### config.mk
export PLATFORM = ihp-sg13g2
export DESIGN_NAME = pipeline_ctrl_flat
export DESIGN_NICKNAME = d
export VERILOG_FILES = /design/src/rtl/pipe_pkg.sv /design/src/rtl/pipeline_ctrl_if.sv /design/src/rtl/load_use_detect.sv /design/src/rtl/pipeline_ctrl.sv /design/src/flat_wrapper.sv
export SDC_FILE = /design/constraint.sdc
export NUM_CORES = 1
export LEC_CHECK = 0
export ABC_AREA = 1
export BUFFER_PORTS_ARGS = -buffer_cell sg13g2_buf_4
export CORE_MARGIN = 25
export CORE_UTILIZATION = 30
export CTS_BUF_LIST = sg13g2_buf_16
export DETAILED_ROUTE_END_ITERATION = 12
export GPL_ROUTABILITY_DRIVEN = 1
export SETUP_SLACK_MARGIN = 0.02
export SLEW_MARGIN = 10
export SYNTH_ARGS = -nofsm -noshare
export SYNTH_HDL_FRONTEND = slang
export SYNTH_SLANG_ARGS = --single-unit
export TNS_END_PERCENT = 5
### constraint.sdc
create_clock -name clk -period 2.45 [get_ports clk]
set_clock_uncertainty 0.2 [all_clocks]
set_input_delay 0.1225 -clock clk [delete_from_list [all_inputs] [get_ports clk]]
set_output_delay 0.1225 -clock clk [all_outputs]
set_load 0.005 [all_outputs]
### src/rtl/pipe_pkg.sv
// Shared encodings for the pipeline stall/flush sequencer.
// Control bundle order: pc, ifid_en, ifid_flush, idex_en, idex_bubble, exmem, memwb.
package pipe_pkg;

  localparam logic [1:0] RUN      = 2'd0;
  localparam logic [1:0] FLUSH    = 2'd1;
  localparam logic [1:0] MEM_WAIT = 2'd2;

  localparam logic [4:0] REG_X0 = 5'd0;

  localparam int WCNT_W = 8;
  localparam int FCNT_W = 3;

  typedef struct packed {
    logic pc_en;
    logic ifid_en;
    logic ifid_flush;
    logic idex_en;
    logic idex_bubble;
    logic exmem_en;
    logic memwb_en;
  } pipe_ctl_t;

  localparam pipe_ctl_t CTL_RUN    = 7'b1101011;
  localparam pipe_ctl_t CTL_STALL  = 7'b0001111;
  localparam pipe_ctl_t CTL_FLUSH  = 7'b1111111;
  localparam pipe_ctl_t CTL_FREEZE = 7'b0000000;
  localparam pipe_ctl_t CTL_RESET  = 7'b0010100;

endpackage

### src/rtl/pipeline_ctrl_if.sv
// Hazard inputs and stage-register controls of the pipeline sequencer.
// PIPE_PERF_CNT_EN adds the stall/flush/freeze performance counters.
interface pipeline_ctrl_if;

  logic [4:0] id_rs1;
  logic [4:0] id_rs2;
  logic [4:0] ex_rd;
  logic       ex_memread;
  logic       ex_branch_taken;
  logic       dmem_req;
  logic       dmem_ready;

  logic       pc_en;
  logic       ifid_en;
  logic       ifid_flush;
  logic       idex_en;
  logic       idex_bubble;
  logic       exmem_en;
  logic       memwb_en;
  logic       mem_timeout;

`ifdef PIPE_PERF_CNT_EN
  logic [31:0] stall_cnt;
  logic [31:0] flush_cnt;
  logic [31:0] memwait_cnt;
`endif

  modport master (
    input  id_rs1, id_rs2, ex_rd, ex_memread,
    input  ex_branch_taken, dmem_req, dmem_ready,
    output pc_en, ifid_en, ifid_flush, idex_en,
    output idex_bubble, exmem_en, memwb_en, mem_timeout
`ifdef PIPE_PERF_CNT_EN
    , output stall_cnt, flush_cnt, memwait_cnt
`endif
  );

  modport slave (
    output id_rs1, id_rs2, ex_rd, ex_memread,
    output ex_branch_taken, dmem_req, dmem_ready,
    input  pc_en, ifid_en, ifid_flush, idex_en,
    input  idex_bubble, exmem_en, memwb_en, mem_timeout
`ifdef PIPE_PERF_CNT_EN
    , input stall_cnt, flush_cnt, memwait_cnt
`endif
  );

endinterface

### src/rtl/load_use_detect.sv
// Load-use hazard term: a load in EX writes a register read in ID.
// x0 is hardwired to zero and never creates a hazard.
module load_use_detect
  import pipe_pkg::*;
(
  input  logic [4:0] id_rs1,
  input  logic [4:0] id_rs2,
  input  logic [4:0] ex_rd,
  input  logic       ex_memread,
  output logic       lu
);

  assign lu = ex_memread & (ex_rd != REG_X0) &
              ((id_rs1 == ex_rd) | (id_rs2 == ex_rd));

endmodule

### src/rtl/pipeline_ctrl.sv
// Prioritised stall/flush/freeze sequencer for the 5-stage pipeline.
// Optional PIPE_PERF_CNT_EN adds saturating stall/flush/freeze counters.
module pipeline_ctrl
  import pipe_pkg::*;
#(
  parameter int FLUSH_CYCLES = 1,
  parameter int MEM_TIMEOUT  = 16
) (
  input  logic            clk,
  input  logic            rst_n,
  pipeline_ctrl_if.master bus
);

  localparam logic [FCNT_W-1:0] F_RELOAD = FCNT_W'(FLUSH_CYCLES - 1);
  localparam logic [WCNT_W-1:0] W_LAST   = WCNT_W'(MEM_TIMEOUT - 1);

  logic [1:0]        state_q, state_d;
  logic [WCNT_W-1:0] wcnt_q, wcnt_d;
  logic [FCNT_W-1:0] fcnt_q, fcnt_d;
  logic              resume_q, resume_d;

  logic      lu, mw, tmo;
  pipe_ctl_t ctl, ctl_o;

  load_use_detect u_lu (
    .id_rs1     (bus.id_rs1),
    .id_rs2     (bus.id_rs2),
    .ex_rd      (bus.ex_rd),
    .ex_memread (bus.ex_memread),
    .lu         (lu)
  );

  assign mw = bus.dmem_req & ~bus.dmem_ready;

  always_comb begin
    state_d  = state_q;
    wcnt_d   = wcnt_q;
    fcnt_d   = fcnt_q;
    resume_d = resume_q;
    ctl      = CTL_RUN;
    tmo      = 1'b0;
    unique case (state_q)
      RUN, FLUSH: begin
        if (mw) begin
          ctl      = CTL_FREEZE;
          state_d  = MEM_WAIT;
          wcnt_d   = WCNT_W'(1);
          resume_d = (state_q == FLUSH);
        end else if (bus.ex_branch_taken) begin
          ctl = CTL_FLUSH;
          if (FLUSH_CYCLES > 1) begin
            state_d = FLUSH;
            fcnt_d  = F_RELOAD;
          end
        end else if (state_q == FLUSH) begin
          ctl = CTL_FLUSH;
          if (fcnt_q == FCNT_W'(1)) begin
            state_d = RUN;
            fcnt_d  = '0;
          end else begin
            fcnt_d = fcnt_q - FCNT_W'(1);
          end
        end else if (lu) begin
          ctl = CTL_STALL;
        end
      end
      MEM_WAIT: begin
        if (bus.dmem_ready) begin
          state_d = resume_q ? FLUSH : RUN;
          wcnt_d  = '0;
        end else if (wcnt_q == W_LAST) begin
          // abort: MEM/WB swallows the dead access, pending flush dropped
          tmo      = 1'b1;
          state_d  = RUN;
          wcnt_d   = '0;
          fcnt_d   = '0;
          resume_d = 1'b0;
        end else begin
          ctl    = CTL_FREEZE;
          wcnt_d = wcnt_q + WCNT_W'(1);
        end
      end
      default: begin
        state_d  = RUN;
        wcnt_d   = '0;
        fcnt_d   = '0;
        resume_d = 1'b0;
      end
    endcase
  end

  assign ctl_o = rst_n ? ctl : CTL_RESET;

  assign {bus.pc_en, bus.ifid_en, bus.ifid_flush, bus.idex_en,
          bus.idex_bubble, bus.exmem_en, bus.memwb_en} = ctl_o;
  assign bus.mem_timeout = rst_n & tmo;

  always_ff @(posedge clk or negedge rst_n) begin
    if (!rst_n) begin
      state_q  <= RUN;
      wcnt_q   <= '0;
      fcnt_q   <= '0;
      resume_q <= 1'b0;
    end else begin
      state_q  <= state_d;
      wcnt_q   <= wcnt_d;
      fcnt_q   <= fcnt_d;
      resume_q <= resume_d;
    end
  end

`ifdef PIPE_PERF_CNT_EN
  logic [31:0] stall_q, stall_d;
  logic [31:0] flush_q, flush_d;
  logic [31:0] mwait_q, mwait_d;

  always_comb begin
    stall_d = stall_q;
    flush_d = flush_q;
    mwait_d = mwait_q;
    if (ctl == CTL_STALL && stall_q != '1) stall_d = stall_q + 32'd1;
    if (ctl == CTL_FLUSH && flush_q != '1) flush_d = flush_q + 32'd1;
    if (ctl == CTL_FREEZE && mwait_q != '1) mwait_d = mwait_q + 32'd1;
  end

  always_ff @(posedge clk or negedge rst_n) begin
    if (!rst_n) begin
      stall_q <= '0;
      flush_q <= '0;
      mwait_q <= '0;
    end else begin
      stall_q <= stall_d;
      flush_q <= flush_d;
      mwait_q <= mwait_d;
    end
  end

  assign bus.stall_cnt   = stall_q;
  assign bus.flush_cnt   = flush_q;
  assign bus.memwait_cnt = mwait_q;
`endif

endmodule

### src/flat_wrapper.sv
// flat-port wrapper written by rule: the top's interface ports become plain ports
module pipeline_ctrl_flat import pipe_pkg::*;
#(
  parameter int FLUSH_CYCLES = 1,
  parameter int MEM_TIMEOUT  = 16
)
  (clk, rst_n, bus_id_rs1, bus_id_rs2, bus_ex_rd, bus_ex_memread, bus_ex_branch_taken, bus_dmem_req, bus_dmem_ready, bus_pc_en, bus_ifid_en, bus_ifid_flush, bus_idex_en, bus_idex_bubble, bus_exmem_en, bus_memwb_en, bus_mem_timeout);
  pipeline_ctrl_if bus_i ();
  input  logic clk;
  input  logic rst_n;
  input wire logic [$bits(bus_i.id_rs1)-1:0] bus_id_rs1;
  input wire logic [$bits(bus_i.id_rs2)-1:0] bus_id_rs2;
  input wire logic [$bits(bus_i.ex_rd)-1:0] bus_ex_rd;
  input wire logic [$bits(bus_i.ex_memread)-1:0] bus_ex_memread;
  input wire logic [$bits(bus_i.ex_branch_taken)-1:0] bus_ex_branch_taken;
  input wire logic [$bits(bus_i.dmem_req)-1:0] bus_dmem_req;
  input wire logic [$bits(bus_i.dmem_ready)-1:0] bus_dmem_ready;
  output wire logic [$bits(bus_i.pc_en)-1:0] bus_pc_en;
  output wire logic [$bits(bus_i.ifid_en)-1:0] bus_ifid_en;
  output wire logic [$bits(bus_i.ifid_flush)-1:0] bus_ifid_flush;
  output wire logic [$bits(bus_i.idex_en)-1:0] bus_idex_en;
  output wire logic [$bits(bus_i.idex_bubble)-1:0] bus_idex_bubble;
  output wire logic [$bits(bus_i.exmem_en)-1:0] bus_exmem_en;
  output wire logic [$bits(bus_i.memwb_en)-1:0] bus_memwb_en;
  output wire logic [$bits(bus_i.mem_timeout)-1:0] bus_mem_timeout;
  assign bus_i.id_rs1 = bus_id_rs1;
  assign bus_i.id_rs2 = bus_id_rs2;
  assign bus_i.ex_rd = bus_ex_rd;
  assign bus_i.ex_memread = bus_ex_memread;
  assign bus_i.ex_branch_taken = bus_ex_branch_taken;
  assign bus_i.dmem_req = bus_dmem_req;
  assign bus_i.dmem_ready = bus_dmem_ready;
  assign bus_pc_en = bus_i.pc_en;
  assign bus_ifid_en = bus_i.ifid_en;
  assign bus_ifid_flush = bus_i.ifid_flush;
  assign bus_idex_en = bus_i.idex_en;
  assign bus_idex_bubble = bus_i.idex_bubble;
  assign bus_exmem_en = bus_i.exmem_en;
  assign bus_memwb_en = bus_i.memwb_en;
  assign bus_mem_timeout = bus_i.mem_timeout;
  pipeline_ctrl #(.FLUSH_CYCLES(FLUSH_CYCLES), .MEM_TIMEOUT(MEM_TIMEOUT)) u_core (.clk(clk), .rst_n(rst_n), .bus(bus_i));
endmodule
### ihp-sg13g2_excerpts/config.mk
# Excerpt of ihp-sg13g2/config.mk
# The design's config.mk overrides what is set with ?=.
export DONT_USE_CELLS += \
sg13g2_lgcp_1 \
sg13g2_sighold \
sg13g2_slgcp_1 \
sg13g2_dfrbp_2
export IO_PLACER_V ?= Metal2
export IO_PLACER_H ?= Metal3
export MIN_ROUTING_LAYER    ?= Metal2
export MAX_ROUTING_LAYER    ?= Metal5
### ihp-sg13g2_excerpts/tech.lef
# Excerpt of ihp-sg13g2/lef/sg13g2_tech.lef
LAYER Metal2
  TYPE ROUTING ;
  DIRECTION VERTICAL ;
  PITCH 0.48 ;
  WIDTH 0.20 ;
END Metal2
LAYER Metal3
  TYPE ROUTING ;
  DIRECTION HORIZONTAL ;
  PITCH 0.42 ;
  WIDTH 0.20 ;
END Metal3
LAYER Metal4
  TYPE ROUTING ;
  DIRECTION VERTICAL ;
  PITCH 0.48 ;
  WIDTH 0.20 ;
END Metal4
LAYER Metal5
  TYPE ROUTING ;
  DIRECTION HORIZONTAL ;
  PITCH 0.42 ;
  WIDTH 0.20 ;
END Metal5
# Excerpt of ihp-sg13g2/lef/sg13g2_stdcell.lef
SITE CoreSite
  CLASS CORE ;
  SIZE 0.48 BY 3.78 ;
END CoreSite
### ihp-sg13g2_excerpts/setRC.tcl
# Excerpt of ihp-sg13g2/setRC.tcl
# Resistance in kohm and capacitance in pF, per um of wire. Final timing uses extracted values instead.
set_layer_rc -layer Metal2 -resistance 2.53519E-03 -capacitance 1.69121E-04
set_layer_rc -layer Metal3 -resistance 1.54329E-03 -capacitance 1.82832E-04
set_layer_rc -layer Metal4 -resistance 6.31424E-04 -capacitance 1.66454E-04
set_layer_rc -layer Metal5 -resistance 6.84051E-04 -capacitance 8.57431E-05
set_wire_rc -signal -resistance 2.07259E-03 -capacitance 1.73072E-04
set_wire_rc -clock -resistance 2.48603E-03 -capacitance 1.44812E-04
### ihp-sg13g2_excerpts/cells.lib
/* Excerpt of the cell library that the flow read, with its values unchanged. It holds, for a
   selection of cell families, the type with the most instances after synthesis (run 1). It also
   covers part of the worst setup path after synthesis (run 1). Some of that path's arcs have their
   delay table, in full. The other tables are samples, cut to their first index points. Everything
   else is left out. */
/* ihp-sg13g2/lib/sg13g2_stdcell_typ_1p20V_25C.lib */
library (sg13g2_stdcell_typ_1p20V_25C) {
  delay_model : table_lookup;
  capacitive_load_unit (1,pf);
  leakage_power_unit : "1pW";
  time_unit : "1ns";
  voltage_unit : "1V";
  nom_temperature : 25;
  nom_voltage : 1.2;
  operating_conditions (sg13g2_stdcell_typ_1p20V_25C) {
    process : 1;
    temperature : 25;
    voltage : 1.2;
  }
  power_lut_template (POWER_7x7ds1) {
    variable_1 : input_transition_time;
    variable_2 : total_output_net_capacitance;
  }
  lu_table_template (TIMING_DELAY_7x7ds1) {
    variable_1 : input_net_transition;
    variable_2 : total_output_net_capacitance;
  }
  power_lut_template (passive_POWER_7x1ds1) {
    variable_1 : input_transition_time;
  }
  cell (sg13g2_dfrbpq_1) {
    area : 48.9888;
    cell_leakage_power : 510.516;
    pin (Q) {
      direction : "output";
      function : "IQ";
      timing () {
        related_pin : "CLK";
        timing_sense : non_unate;
        timing_type : rising_edge;
        cell_rise (TIMING_DELAY_7x7ds1) {
          index_1 ("0.0186, 0.0966, 0.174, 0.3294, 0.6408, 1.263, 2.5074");
          index_2 ("0.001, 0.0234, 0.039, 0.0648, 0.108, 0.18, 0.3");
          values ( \
            "0.156312, 0.221556, 0.264872, 0.336742, 0.456284, 0.655461, 0.98727", \
            "0.193883, 0.259702, 0.303134, 0.374646, 0.494267, 0.693571, 1.02603", \
            "0.219552, 0.28525, 0.328671, 0.400172, 0.519756, 0.718981, 1.05283", \
            "0.258003, 0.323679, 0.367198, 0.438686, 0.558207, 0.75734, 1.0894", \
            "0.313349, 0.378983, 0.422406, 0.494019, 0.613563, 0.812697, 1.14462", \
            "0.389671, 0.455303, 0.498808, 0.570266, 0.689911, 0.889149, 1.22102", \
            "0.492522, 0.55849, 0.601935, 0.673454, 0.793027, 0.992345, 1.32417" \
          );
        }
      }
    }
    pin (CLK) {
      direction : "input";
      capacitance : 0.00276968;
      internal_power () {
        rise_power (passive_POWER_7x1ds1) {
          index_1 ("0.0186, 0.0966, 0.174");
          values ( \
            "0.0110468, 0.0106605, 0.0106869" \
          );
        }
      }
    }
    pin (D) {
      direction : "input";
      capacitance : 0.00141962;
    }
    pin (RESET_B) {
      direction : "input";
      capacitance : 0.00508666;
    }
    ff (IQ,IQN) {
      clear : "RESET_B'";
      clocked_on : "CLK";
      next_state : "D";
    }
  }
  cell (sg13g2_inv_1) {
    area : 5.4432;
    cell_leakage_power : 63.0032;
    pin (Y) {
      direction : "output";
      function : "!(A)";
    }
    pin (A) {
      direction : "input";
      capacitance : 0.00286745;
    }
  }
  cell (sg13g2_nand2_1) {
    area : 7.2576;
    cell_leakage_power : 81.2456;
    pin (Y) {
      direction : "output";
      function : "!(A*B)";
      timing () {
        related_pin : "A";
        timing_sense : negative_unate;
        timing_type : combinational;
        cell_fall (TIMING_DELAY_7x7ds1) {
          index_1 ("0.0186, 0.0966, 0.174, 0.3294, 0.6408, 1.263, 2.5074");
          index_2 ("0.001, 0.0234, 0.039, 0.0648, 0.108, 0.18, 0.3");
          values ( \
            "0.0301493, 0.124142, 0.187883, 0.29313, 0.469409, 0.762919, 1.25192", \
            "0.0529312, 0.165599, 0.230177, 0.335584, 0.511926, 0.805905, 1.2946", \
            "0.0657727, 0.201198, 0.27019, 0.377409, 0.55381, 0.84744, 1.33675", \
            "0.083334, 0.257155, 0.338092, 0.455491, 0.636576, 0.930417, 1.41947", \
            "0.108238, 0.339725, 0.442995, 0.58445, 0.789091, 1.09727, 1.58804", \
            "0.142924, 0.458353, 0.594399, 0.778627, 1.03151, 1.38982, 1.91688", \
            "0.191579, 0.617376, 0.80621, 1.05328, 1.38733, 1.84044, 2.47157" \
          );
        }
      }
      internal_power () {
        related_pin : "B";
        rise_power (POWER_7x7ds1) {
          index_1 ("0.0186, 0.0966, 0.174");
          index_2 ("0.001, 0.0234");
          values ( \
            "0.00191815, 0.00206323", \
            "0.00176814, 0.00192937", \
            "0.00188254, 0.00186873" \
          );
        }
      }
    }
    pin (A) {
      direction : "input";
      capacitance : 0.00288593;
    }
    pin (B) {
      direction : "input";
      capacitance : 0.00297812;
    }
  }
  cell (sg13g2_nor2_1) {
    area : 7.2576;
    cell_leakage_power : 82.9235;
    pin (Y) {
      direction : "output";
      function : "!(A+B)";
    }
    pin (A) {
      direction : "input";
      capacitance : 0.00304068;
    }
    pin (B) {
      direction : "input";
      capacitance : 0.00291906;
    }
  }
}
**Use of the excerpt's cells after synthesis (run 1)**

Instances and area:

| cell type | number | total area (sq um) |
|---|---|---|
| nand2_1 | 31 | 225.0 |
| nor2_1 | 17 | 123.4 |
| inv_1 | 16 | 87.1 |
| dfrbpq_1 | 14 | 685.8 |
| types not in the excerpt (19) | 62 | 655.0 |
| total | 140 | 1,776.3 |

**Worst setup path after synthesis (run 1), arc by arc**

Ideal clock, no wire load.

- Path type: flip-flop to output port
- Clock arrival at the launching flip-flop: 0.0000 ns

Arcs:

| cell type | arc | edge in and out | slew at the input (ns) | fanout | load (pF) | arc delay (ns) |
|---|---|---|---|---|---|---|
| dfrbpq_1 | CLK -> Q | rise -> rise | 0.0000 | 7 | 0.0301 | 0.2311 |
| inv_4 | A -> Y | rise -> fall | 0.1301 | 5 | 0.0199 | 0.0552 |
| nor2_2 | B -> Y | fall -> rise | 0.0392 | 4 | 0.0120 | 0.0718 |
| nand2_1 | A -> Y | rise -> fall | 0.0702 | 2 | 0.0058 | 0.0679 |
| inv_1 | A -> Y | fall -> rise | 0.0537 | 3 | 0.0119 | 0.0655 |
| nand2_2 | B -> Y | rise -> fall | 0.0614 | 4 | 0.0145 | 0.0781 |
| nand2_1 | A -> Y | fall -> rise | 0.0592 | 1 | 0.0029 | 0.0401 |
| nand2_1 | A -> Y | rise -> fall | 0.0410 | 1 | 0.0031 | 0.0459 |
| nor2_1 | A -> Y | fall -> rise | 0.0344 | 1 | 0.0030 | 0.0585 |
| nor2b_1 | A -> Y | rise -> fall | 0.0468 | 2 | 0.0072 | 0.0465 |
| buf_1 | A -> X | fall -> fall | 0.0367 | 1 | 0.0050 | 0.0702 |

- Arrival: 0.8309 ns
- Data required time: 2.1275 ns
- Setup slack: 1.2966 ns

==> results of run 1 <==
==> registers in the layout, indices dropped and copies added (netlist names) <==
| register | count |
|---|---|
| u_core.state_q | 2 |
| u_core.fcnt_q | 3 |
| u_core.wcnt_q | 8 |
| u_core.resume_q | 1 |
==> placed cells by master (no fill, tap or decap), types with 2 or more instances in the layout <==
master / n
nor2_2: 3
nor3_1: 7
nand2b_1: 2
inv_2: 3
nand2_1: 31
xor2_1: 3
o21ai_1: 3
buf_4: 28
nor2_1: 17
nand2_2: 4
buf_16: 3
dfrbpq_1: 14
inv_1: 16
nor4_1: 2
a21oi_1: 8
nor3_2: 2
xnor2_1: 7
nand3_1: 9
==> final timing paths <==
path / from / end / slack [ns] / depth (start not counted)
setup / recovery: u_core.wcnt_q[0]$_DFFE_PN0P_ / bus_ifid_en / 1.01 / 8
hold / removal: rst_n / u_core.wcnt_q[6]$_DFFE_PN0P_ / 0.02 / 1
setup reg to reg: u_core.state_q[1]$_DFFE_PN0P_ / u_core.wcnt_q[7]$_DFFE_PN0P_ / 1.26 / 7
hold reg to reg: u_core.wcnt_q[1]$_DFFE_PN0P_ / u_core.wcnt_q[1]$_DFFE_PN0P_ / 0.10 / 2
max in group asynchronous: rst_n / u_core.wcnt_q[4]$_DFFE_PN0P_ / 1.74 / 2
min in group clk: bus_dmem_ready / u_core.state_q[0]$_DFFE_PN0P_ / 0.02 / 3
==> power by group through the flow <==
stage | clock network [mW] | logic [mW] | registers [mW]
2_1_floorplan | 0 | 0.103 | 0.401
3_3_place_gp | 0 | 0.159 | 0.406
3_5_place_dp | 0 | 0.161 | 0.407
4_1_cts | 0.246 | 0.162 | 0.405
5_1_grt | 0.251 | 0.181 | 0.410
6_report | 0.241 | 0.161 | 0.404
==> final cells by class <==
class                           count  share of cell area, %
Clock buffer                        3                   5.91
Inverter                           20                   5.20
Multi-Input combinational cell    103                   41.2
Sequential cell                    14                   29.8
Timing Repair Buffer               29                   18.0
==> stage by stage <==
stage | setup slack, ns | instance area (µm²) | utilization [%] | power [mW]
2_1_floorplan | 1.30 | 1780 | - | 0.504
3_3_place_gp | 1.13 | 2170 | 39.6 | 0.565
3_5_place_dp | 1.11 | 2170 | 39.6 | 0.568
4_1_cts | 0.962 | 2300 | 42.0 | 0.813
5_1_grt | 0.877 | 2300 | 42.0 | 0.843
6_report | 1.01 | 2300 | 42.0 | 0.806
==> worst max-delay path: stages, from the launching register on <==
cell and delay [ns]:
dfrbpq_1 0.20, nand2_2 0.08, nor3_2 0.11, nand2_1 0.11
nand2_2 0.07, nand2b_2 0.06, nor2_2 0.09, nor2b_1 0.16
buf_4 0.12
==> per-layer routing <==
layer | up-vias | wire [µm] | global-route usage [%]
Metal5 | - | 0 | 0
Metal4 | 0 | 58 | 0
Metal3 | 12 | 1850 | 5.55
Metal2 | 432 | 1750 | 7.11
Metal1 | 514 | - | -
==> logic make-up after synthesis <==
kind of cell,synth area share [%]
AO/OA/AOI/OAI,7.05
XOR/XNOR,8.17
buffers and inverters,7.97
flip-flops,38.6
AND/OR/NAND/NOR,38.2
==> metrics.txt, run 1 <==
status=complete, no violations; Starting Density=32.4%; largest net degree at the start of global routing=9; GRT Residual Overflow=0; Register Area=686 µm²; area grow syn2layout=29.7%; Hold Slack=0.0165 ns; Mapped Area=1780 µm²; Yosys top cell by area=dfrbpq_1; syn_nets=161; hold buffer count at CTS=0; switch share=21.6%; worst min path class=input port to asynchronous set/reset pin; # IOs=29; Final ANT Viol Nets=0; die width=127 µm; Fin Setup TNS=0 ns; startpoint type of the worst setup path=register; Clock power frac=29.9%; first-pass GRT wire length=5720 µm; Achievable Freq=0.693 GHz; clock root cell=buf_16; gr usage total=3.13%; Final Non-Filler Cells=169; drt first pass iters=4; Comb power frac=19.9%; number of library cell types mapped by synthesis=23; pins over their fanout limit=0; Slew Limit Fails=0; site row count=19; TritonCTS clock tree=done; Clock Sinks=14; CTS resizes=0; total number of vias=958; Slew @ Worst Pin=0.261 ns; WP data arrival=1.12 ns; vias in the first global route=1041; Main synth FF type=dfrbpq_1; worst skew pair latency=0.12 ns; Residual DRC=0; most common cell in the netlist=nand2_1; clk slew on worst S/H paths=0.02 ns; core area=5480 µm²; top cells by count, synth=nand2_1 (31), nor2_1 (17), inv_1 (16); Synth Instances=140; tap cells=0; critical path capture point type=output pin; final setup fails=0; RSZ-0062 raised after global routing=false; WP data required=2.13 ns; critical path class=register to output pin; synth warn=1; max cap viols=0; Max IR drop VDD=6.20 mV; CTS buffer count=3; Vias/cell=5.67; Seq/Total Area, Yosys=38.6%; crit path max fanout=4; Die Ht=127 µm; ANT cells=0; FF+latch count, synth=14; full die area=16100 µm²; RD Place Congestion=0.578; Lkg Pwr=213 nW; Max clock buf depth=2; Max-slew headroom=89.6%; sequential share of power=50.2%; drt first-iter violations=43; final period utilization=58.9%; Final Hold Fails=0; Setup Buffers After CTS=0; Power per Cell Area=350 nW/µm²; fin crit period=1.44 ns; Synth top area share=38.6%; CTS H-tree depth=1; internal power=0.632 mW; initial antenna violation count=0; dpl cells=166; Psw=0.174 mW; DP HPWL=3210 µm; Fill cells=341; fraction of layout cells with a size suffix above 1=26.6%; I/O Buffers=28; final wirelength=3660 µm; synthesized area per cell=12.7 µm²; top cells by area, synth=dfrbpq_1 (39%), nand2_1 (13%), nor2_1 (6.9%); multi-input logic area=949 µm²; WL per Instance=21.6 µm; nets@finish=192
No activity file was read; power rests on OpenSTA's default activity.
==> run 2, diff against run 1 <==
- clock period: 2.45 -> 1.19 ns (I/O delays scaled with it)
==> metrics.txt, run 2 (synthesis results as in run 1) <==
Top delay family on crit path=simple AND/OR/NAND/NOR gates (unchanged); final period utilization=103%; crit path max fanout=3 (was 4); Largest regs=u_core.wcnt_q x8, u_core.fcnt_q x3, u_core.state_q x2 (unchanged); clk slew on worst S/H paths=0.02 ns (about the same); Max IR drop VDD=6.65 mV (was 6.20 mV); Residual DRC=0 (unchanged); slowest cell on the critical path=dfrbpq_1 (unchanged); GR Util Metal4=0% (unchanged); WL per Instance=21.3 µm (was 21.6 µm); Fin Setup TNS=-0.152 ns (was 0 ns); die width=127 µm (unchanged); worst min path class=input port to register (was input port to asynchronous set/reset pin); fraction of layout cells with a size suffix above 1=33.9% (was 26.6%); startpoint type of the worst setup path=register (unchanged); failing checks=negative setup slack; DP HPWL=3270 µm (was 3210 µm); Clock Sinks=14 (unchanged); vias in the first global route=1039 (was 1041); Metal3 Track Usage GR=5.71% (was 5.55%); RD Place Congestion=0.577 (was 0.578); most frequent cells in the layout=nand2_1 (28), buf_4 (28), nor2_1 (16), inv_1 (14), buf_1 (11) (was nand2_1 (31), buf_4 (28), nor2_1 (17), inv_1 (16), dfrbpq_1 (14)); gr busiest metal=Metal2 (unchanged); Final Hold Fails=0 (unchanged); site row count=19 (unchanged); status=complete, but fails checks (was complete, no violations); Starting Density=32.4% (unchanged); dpl cells=173 (was 166); gr usage total=3.32% (was 3.13%); Achievable Freq=0.815 GHz; largest net degree at the start of global routing=9 (unchanged); most flop-heavy register=u_core.wcnt_q (unchanged); Largest register FFs=8 (unchanged); Lkg Pwr=205 nW (was 213 nW); total power=1.70 mW (was 0.806 mW); Bufs and invs on worst path=2 (was 1); area grow syn2layout=39.5% (was 29.7%); # IOs=29 (unchanged); core area=5480 µm² (unchanged); nets@finish=206 (was 192); full die area=16100 µm² (unchanged); critical path capture point type=output pin (unchanged); clock root cell=buf_16 (unchanged); initial antenna violation count=0 (unchanged); Die Ht=127 µm (unchanged); routing usage on Metal2=7.78% (was 7.11%); TritonCTS clock tree=done (unchanged); CTS buffer count=3 (unchanged); final wirelength=3900 µm (was 3660 µm); tap cells=0 (unchanged); fin worst setup slack=-0.0373 ns (was 1.01 ns); worst skew pair latency=0.12 ns (about the same); critical path class=register to output pin (unchanged); max cap viols=0 (unchanged); WP data required=0.93 ns (was 2.13 ns); Final Non-Filler Cells=183 (was 169); CTS H-tree depth=1 (unchanged); Power per Cell Area=688 nW/µm² (was 350 nW/µm²); Slew @ Worst Pin=0.275 ns (was 0.261 ns); Placed Area=2220 µm² (was 2170 µm²); Vias/cell=5.49 (was 5.67); Max clock buf depth=2 (unchanged); drt first-iter violations=57 (was 43); final setup fails=6 (was 0); ANT cells=0 (unchanged); GRT Residual Overflow=0 (unchanged); crit-path cells=inv_1 > nand2_1 > nor2_2 > nand2_2 > nand2_2 > nand2b_2 > nor2_2 > nor2b_2 > buf_4 (was nand2_2 > nor3_2 > nand2_1 > nand2_2 > nand2b_2 > nor2_2 > nor2b_1 > buf_4); WP data arrival=0.97 ns (was 1.12 ns); pins over their fanout limit=0 (unchanged); Final ANT Viol Nets=0 (unchanged); first-pass GRT wire length=6080 µm (was 5720 µm); Hold Slack=0.0276 ns (was 0.0165 ns); fin crit period=1.23 ns; CP max stage delay=0.18 ns (was 0.20 ns); drt first pass iters=4 (unchanged); Max-slew headroom=89.0% (was 89.6%); RSZ-0062 raised after global routing=true (was false); total number of vias=1005 (was 958); design area=2480 µm² (was 2300 µm²); I/O Buffers=28 (unchanged); Slew Limit Fails=0 (unchanged)
## run 2: worst min-delay path, cell delays in order
cell	delay (ns)
buf_4	0.06
nand2_2	0.04
nor2_1	0.04
nand2b_2	0.11
## run 2: path summary, 6_finish.rpt
path	start	end	slack, ns	cells after the start
min in group asynchronous	rst_n	u_core.fcnt_q[0]$_DFFE_PN0P_	0.19	2
max	u_core.wcnt_q[4]$_DFFE_PN0P_	bus_pc_en	-0.04	9
max in group asynchronous	rst_n	u_core.wcnt_q[5]$_DFFE_PN0P_	0.31	2
min	bus_dmem_req	u_core.state_q[1]$_DFFE_PN0P_	0.03	4
min reg2reg	u_core.wcnt_q[1]$_DFFE_PN0P_	u_core.wcnt_q[1]$_DFFE_PN0P_	0.10	2
max reg2reg	u_core.wcnt_q[1]$_DFFE_PN0P_	u_core.wcnt_q[7]$_DFFE_PN0P_	-0.01	8
## run 2: metrics by stage
stage	setup slack, ns	utilization [%]
floorplan	0.0996	-
global placement	0.0146	40.5
detailed placement	-0.00854	40.5
CTS	-0.0422	44.2
global route	-0.146	45.2
finish	-0.0373	45.2
## run 2: cell type report
type	instances	area (µm²)
Fill cell	338	3000
Clock buffer	3	136
Timing Repair Buffer	43	537
Inverter	20	123
Sequential cell	14	697
Multi-Input combinational cell	103	985
## run 2: power by group
part	switching [mW]	total (mW)	internal, mW
clock network	0.130	0.498	0.367
logic	0.193	0.367	0.175
registers	0.0524	0.840	0.787
## run 2: timing repair
action,4_1_cts,5_1_grt
endpoints found under the hold margin,8,0
setup buffers,2,3
setup endpoints to repair,9,16
gates resized for setup,8,9
pin swaps,3,6
hold buffers,2,0
## run 2: layer usage
layer   share of wire (%)  wire (µm)  vias up
Metal1                  -          -      539
Metal3                 48       1890       14
Metal5                  0          0        -
Metal2                 50       1950      452
Metal4                1.7         66        0
==> run 3, diff against run 2 <==
- SYNTH_HIERARCHICAL: default -> 1
==> metrics.txt, run 3 <==
Clock Sinks=14 (unchanged); final period utilization=105% (was 103%); DP HPWL=3300 µm (was 3270 µm); Largest regs=u_core/wcnt_q x8, u_core/fcnt_q x3, u_core/state_q x2 (was u_core.wcnt_q x8, u_core.fcnt_q x3, u_core.state_q x2); RD Place Congestion=0.572 (was 0.577); Final ANT Viol Nets=0 (unchanged); critical path capture point type=output pin (unchanged); status=complete, but fails checks (unchanged); total power=1.61 mW (was 1.70 mW); I/O Buffers=28 (unchanged); Power per Cell Area=642 nW/µm² (was 688 nW/µm²); WL per Instance=22.7 µm (was 21.3 µm); initial antenna violation count=0 (unchanged); synth warn=5 (was 1); Yosys top cell by area=dfrbpq_1 (unchanged); number of library cell types mapped by synthesis=23 (unchanged); Register Area=693 µm² (was 697 µm²); clk slew on worst S/H paths=0.02 ns (about the same); FF+latch count, synth=14 (unchanged); RSZ-0062 raised after global routing=true (unchanged); full die area=16100 µm² (about the same); DRT Metal2 WL=2100 µm (was 1950 µm); die width=127 µm (about the same); total number of vias=1025 (was 1005); Slew Limit Fails=0 (unchanged); worst skew pair latency=0.12 ns (about the same); failing checks=negative setup slack (unchanged); ANT cells=0 (unchanged); CTS buffer count=3 (unchanged); first-pass GRT wire length=6880 µm (was 6080 µm); syn_nets=160 (was 161); Achievable Freq=0.803 GHz (was 0.815 GHz); RR Startpoint=u_core/wcnt_q[1]$_DFFE_PN0P_ (was u_core.wcnt_q[1]$_DFFE_PN0P_); gr usage total=3.81% (was 3.32%); switch share=20.9% (was 22.0%); drt first pass iters=4 (unchanged); TritonCTS clock tree=done (unchanged); final core occ=45.9% (was 45.2%); critical path class=register to output pin (unchanged); Clock power frac=30.7% (was 29.2%); clock root cell=buf_16 (unchanged); CP Launch Point=u_core/wcnt_q[1]$_DFFE_PN0P_ (was u_core.wcnt_q[4]$_DFFE_PN0P_); final wirelength=4230 µm (was 3900 µm); Metal4 wire length=51 µm (was 66 µm); multi-input logic area=976 µm² (was 985 µm²); Vias/cell=5.51 (was 5.49); most frequent cells in the layout=buf_4 (25), nand2_1 (22), buf_1 (17), nor2_1 (16), inv_1 (12) (was nand2_1 (28), buf_4 (28), nor2_1 (16), inv_1 (14), buf_1 (11)); vias in the first global route=1075 (was 1039); Largest register FFs=8 (unchanged); crit path max fanout=4 (was 3); GRT Residual Overflow=0 (unchanged); Psw=0.337 mW (was 0.376 mW); site row count=19 (unchanged); fraction of layout cells with a size suffix above 1=30.6% (was 33.9%); Main synth FF type=dfrbpq_1 (unchanged); Residual DRC=0 (unchanged); drt first-iter violations=98 (was 57); Die Ht=127 µm (about the same); area grow syn2layout=41.7% (was 39.5%); Max IR drop VDD=2.88 mV (was 6.65 mV); pins over their fanout limit=0 (unchanged); tap cells=0 (unchanged); Mapped Area=1770 µm² (was 1780 µm²); Comb power frac=19.9% (was 21.6%); Fill cells=344 (was 338); CTS H-tree depth=1 (unchanged); Max-slew headroom=90.7% (was 89.0%); worst min path class=input port to register (unchanged); fin crit period=1.25 ns (was 1.23 ns); Seq/Total Area, Yosys=38.7% (was 38.6%); max cap viols=0 (unchanged); nets@finish=209 (was 206); sequential share of power=49.3% (was 49.2%); WL Metal3=2080 µm (was 1890 µm); Max clock buf depth=2 (unchanged); most common cell in the netlist=nand2_1 (unchanged); Starting Density=32.4% (about the same); largest net degree at the start of global routing=9 (unchanged); most flop-heavy register=u_core/wcnt_q (was u_core.wcnt_q); core area=5480 µm² (unchanged); synthesized area per cell=12.8 µm² (was 12.7 µm²); Synth Instances=139 (was 140); WP data required=0.93 ns (about the same); final setup fails=9 (was 6); fin worst setup slack=-0.0552 ns (was -0.0373 ns); WP data arrival=0.99 ns (was 0.97 ns); startpoint type of the worst setup path=register (unchanged); Final Hold Fails=0 (unchanged); Slew @ Worst Pin=0.232 ns (was 0.275 ns); Synth top area share=38.7% (was 38.6%); top cells by area, synth=dfrbpq_1 (39%), nand2_1 (9.8%), nor2_1 (7.0%) (was dfrbpq_1 (39%), nand2_1 (13%), nor2_1 (6.9%)); hold_sp=bus_dmem_ready (was bus_dmem_req); Lkg Pwr=201 nW (was 205 nW); top cells by count, synth=nand2_1 (24), nor2_1 (17), dfrbpq_1 (14) (was nand2_1 (31), nor2_1 (17), inv_1 (16)); most common cell after layout, fill and taps aside=buf_4; # IOs=29 (unchanged); internal power=1.28 mW (was 1.33 mW)
## run 3: cell types whose count changed after synthesis, sizes merged, moves of 2 or more
cell	delta
nor2b	+6
xnor2	-2
nand2b	+3
nor3	-2
inv	-2
nand2	-7
nand4	+3
a21o	+2
## run 3: metal layers
metal	share of wire [%]	up-vias	GRT usage, %
Metal1	-	548	-
Metal2	50	457	8.82
Metal3	49	20	6.65
Metal4	1.2	0	0
Metal5	0	-	0
## run 3: stage by stage
stage                     hold WS (ns)  worst slack, ns  cell area [µm²]  cells  setup TNS (ns)
after floorplan                -0.0435            0.122             1770    139               0
after global placement          0.0576           0.0423             2200    169               0
after detailed placement        0.0601         -0.00673             2200    169         -0.0152
after CTS                      0.00615          -0.0501             2500    185          -0.219
after global routing            0.0318           -0.155             2510    186           -1.36
final                          0.00834          -0.0552             2510    186          -0.232
## run 3: final cells by class
cell class	instances	area share [%]
timing repair buffer	47	23.4
sequential	14	27.6
inverter	18	4.76
multi-input combinational	104	38.8
clock buffer	3	5.41
## run 3: critical path, cell delays in order (launching register included)
cell and delay (ns):
dfrbpq_2 0.19, nand2_2 0.06, nor2_2 0.07, nand3_1 0.13, nand2_2 0.07, nand2b_1 0.08
nor2_2 0.14, buf_8 0.11
## run 3: power by group through the flow
| stage | clock network, mW | registers, mW | logic [mW] |
|---|---|---|---|
| floorplan | 0 | 0.781 | 0.172 |
| global placement | 0 | 0.792 | 0.276 |
| detailed placement | 0 | 0.794 | 0.280 |
| CTS | 0.502 | 0.796 | 0.309 |
| global route | 0.521 | 0.805 | 0.363 |
| finish | 0.496 | 0.796 | 0.321 |
## run 3: logic make-up after synthesis
family | synth area share, %
xor gates and xnor gates | 5.73
AOI/OAI and AO/OA | 8.48
buffers and inverters | 7.67
DFF | 38.7
and+or+nand+nor | 39.5
## run 3: timing repair
item / in CTS / in global routing
resized for setup: 13 / 2
hold buffers: 2 / 0
pin swaps: 5 / 3
endpoints found under the setup margin: 9 / 14
setup buffers: 11 / 2
hold endpoints to repair: 7 / 0
## run 3: worst paths after layout
check | end | slack [ns] | cells after the start
max | bus_idex_en | -0.06 | 7
min | u_core/resume_q$_DFFE_PN0P_ | 0.008 | 4
max reg2reg | u_core/wcnt_q[4]$_DFFE_PN0P_ | -0.03 | 10
min reg2reg | u_core/resume_q$_DFFE_PN0P_ | 0.09 | 2
max in group asynchronous | u_core/resume_q$_DFFE_PN0P_ | 0.32 | 2
min in group asynchronous | u_core/wcnt_q[1]$_DFFE_PN0P_ | 0.18 | 2
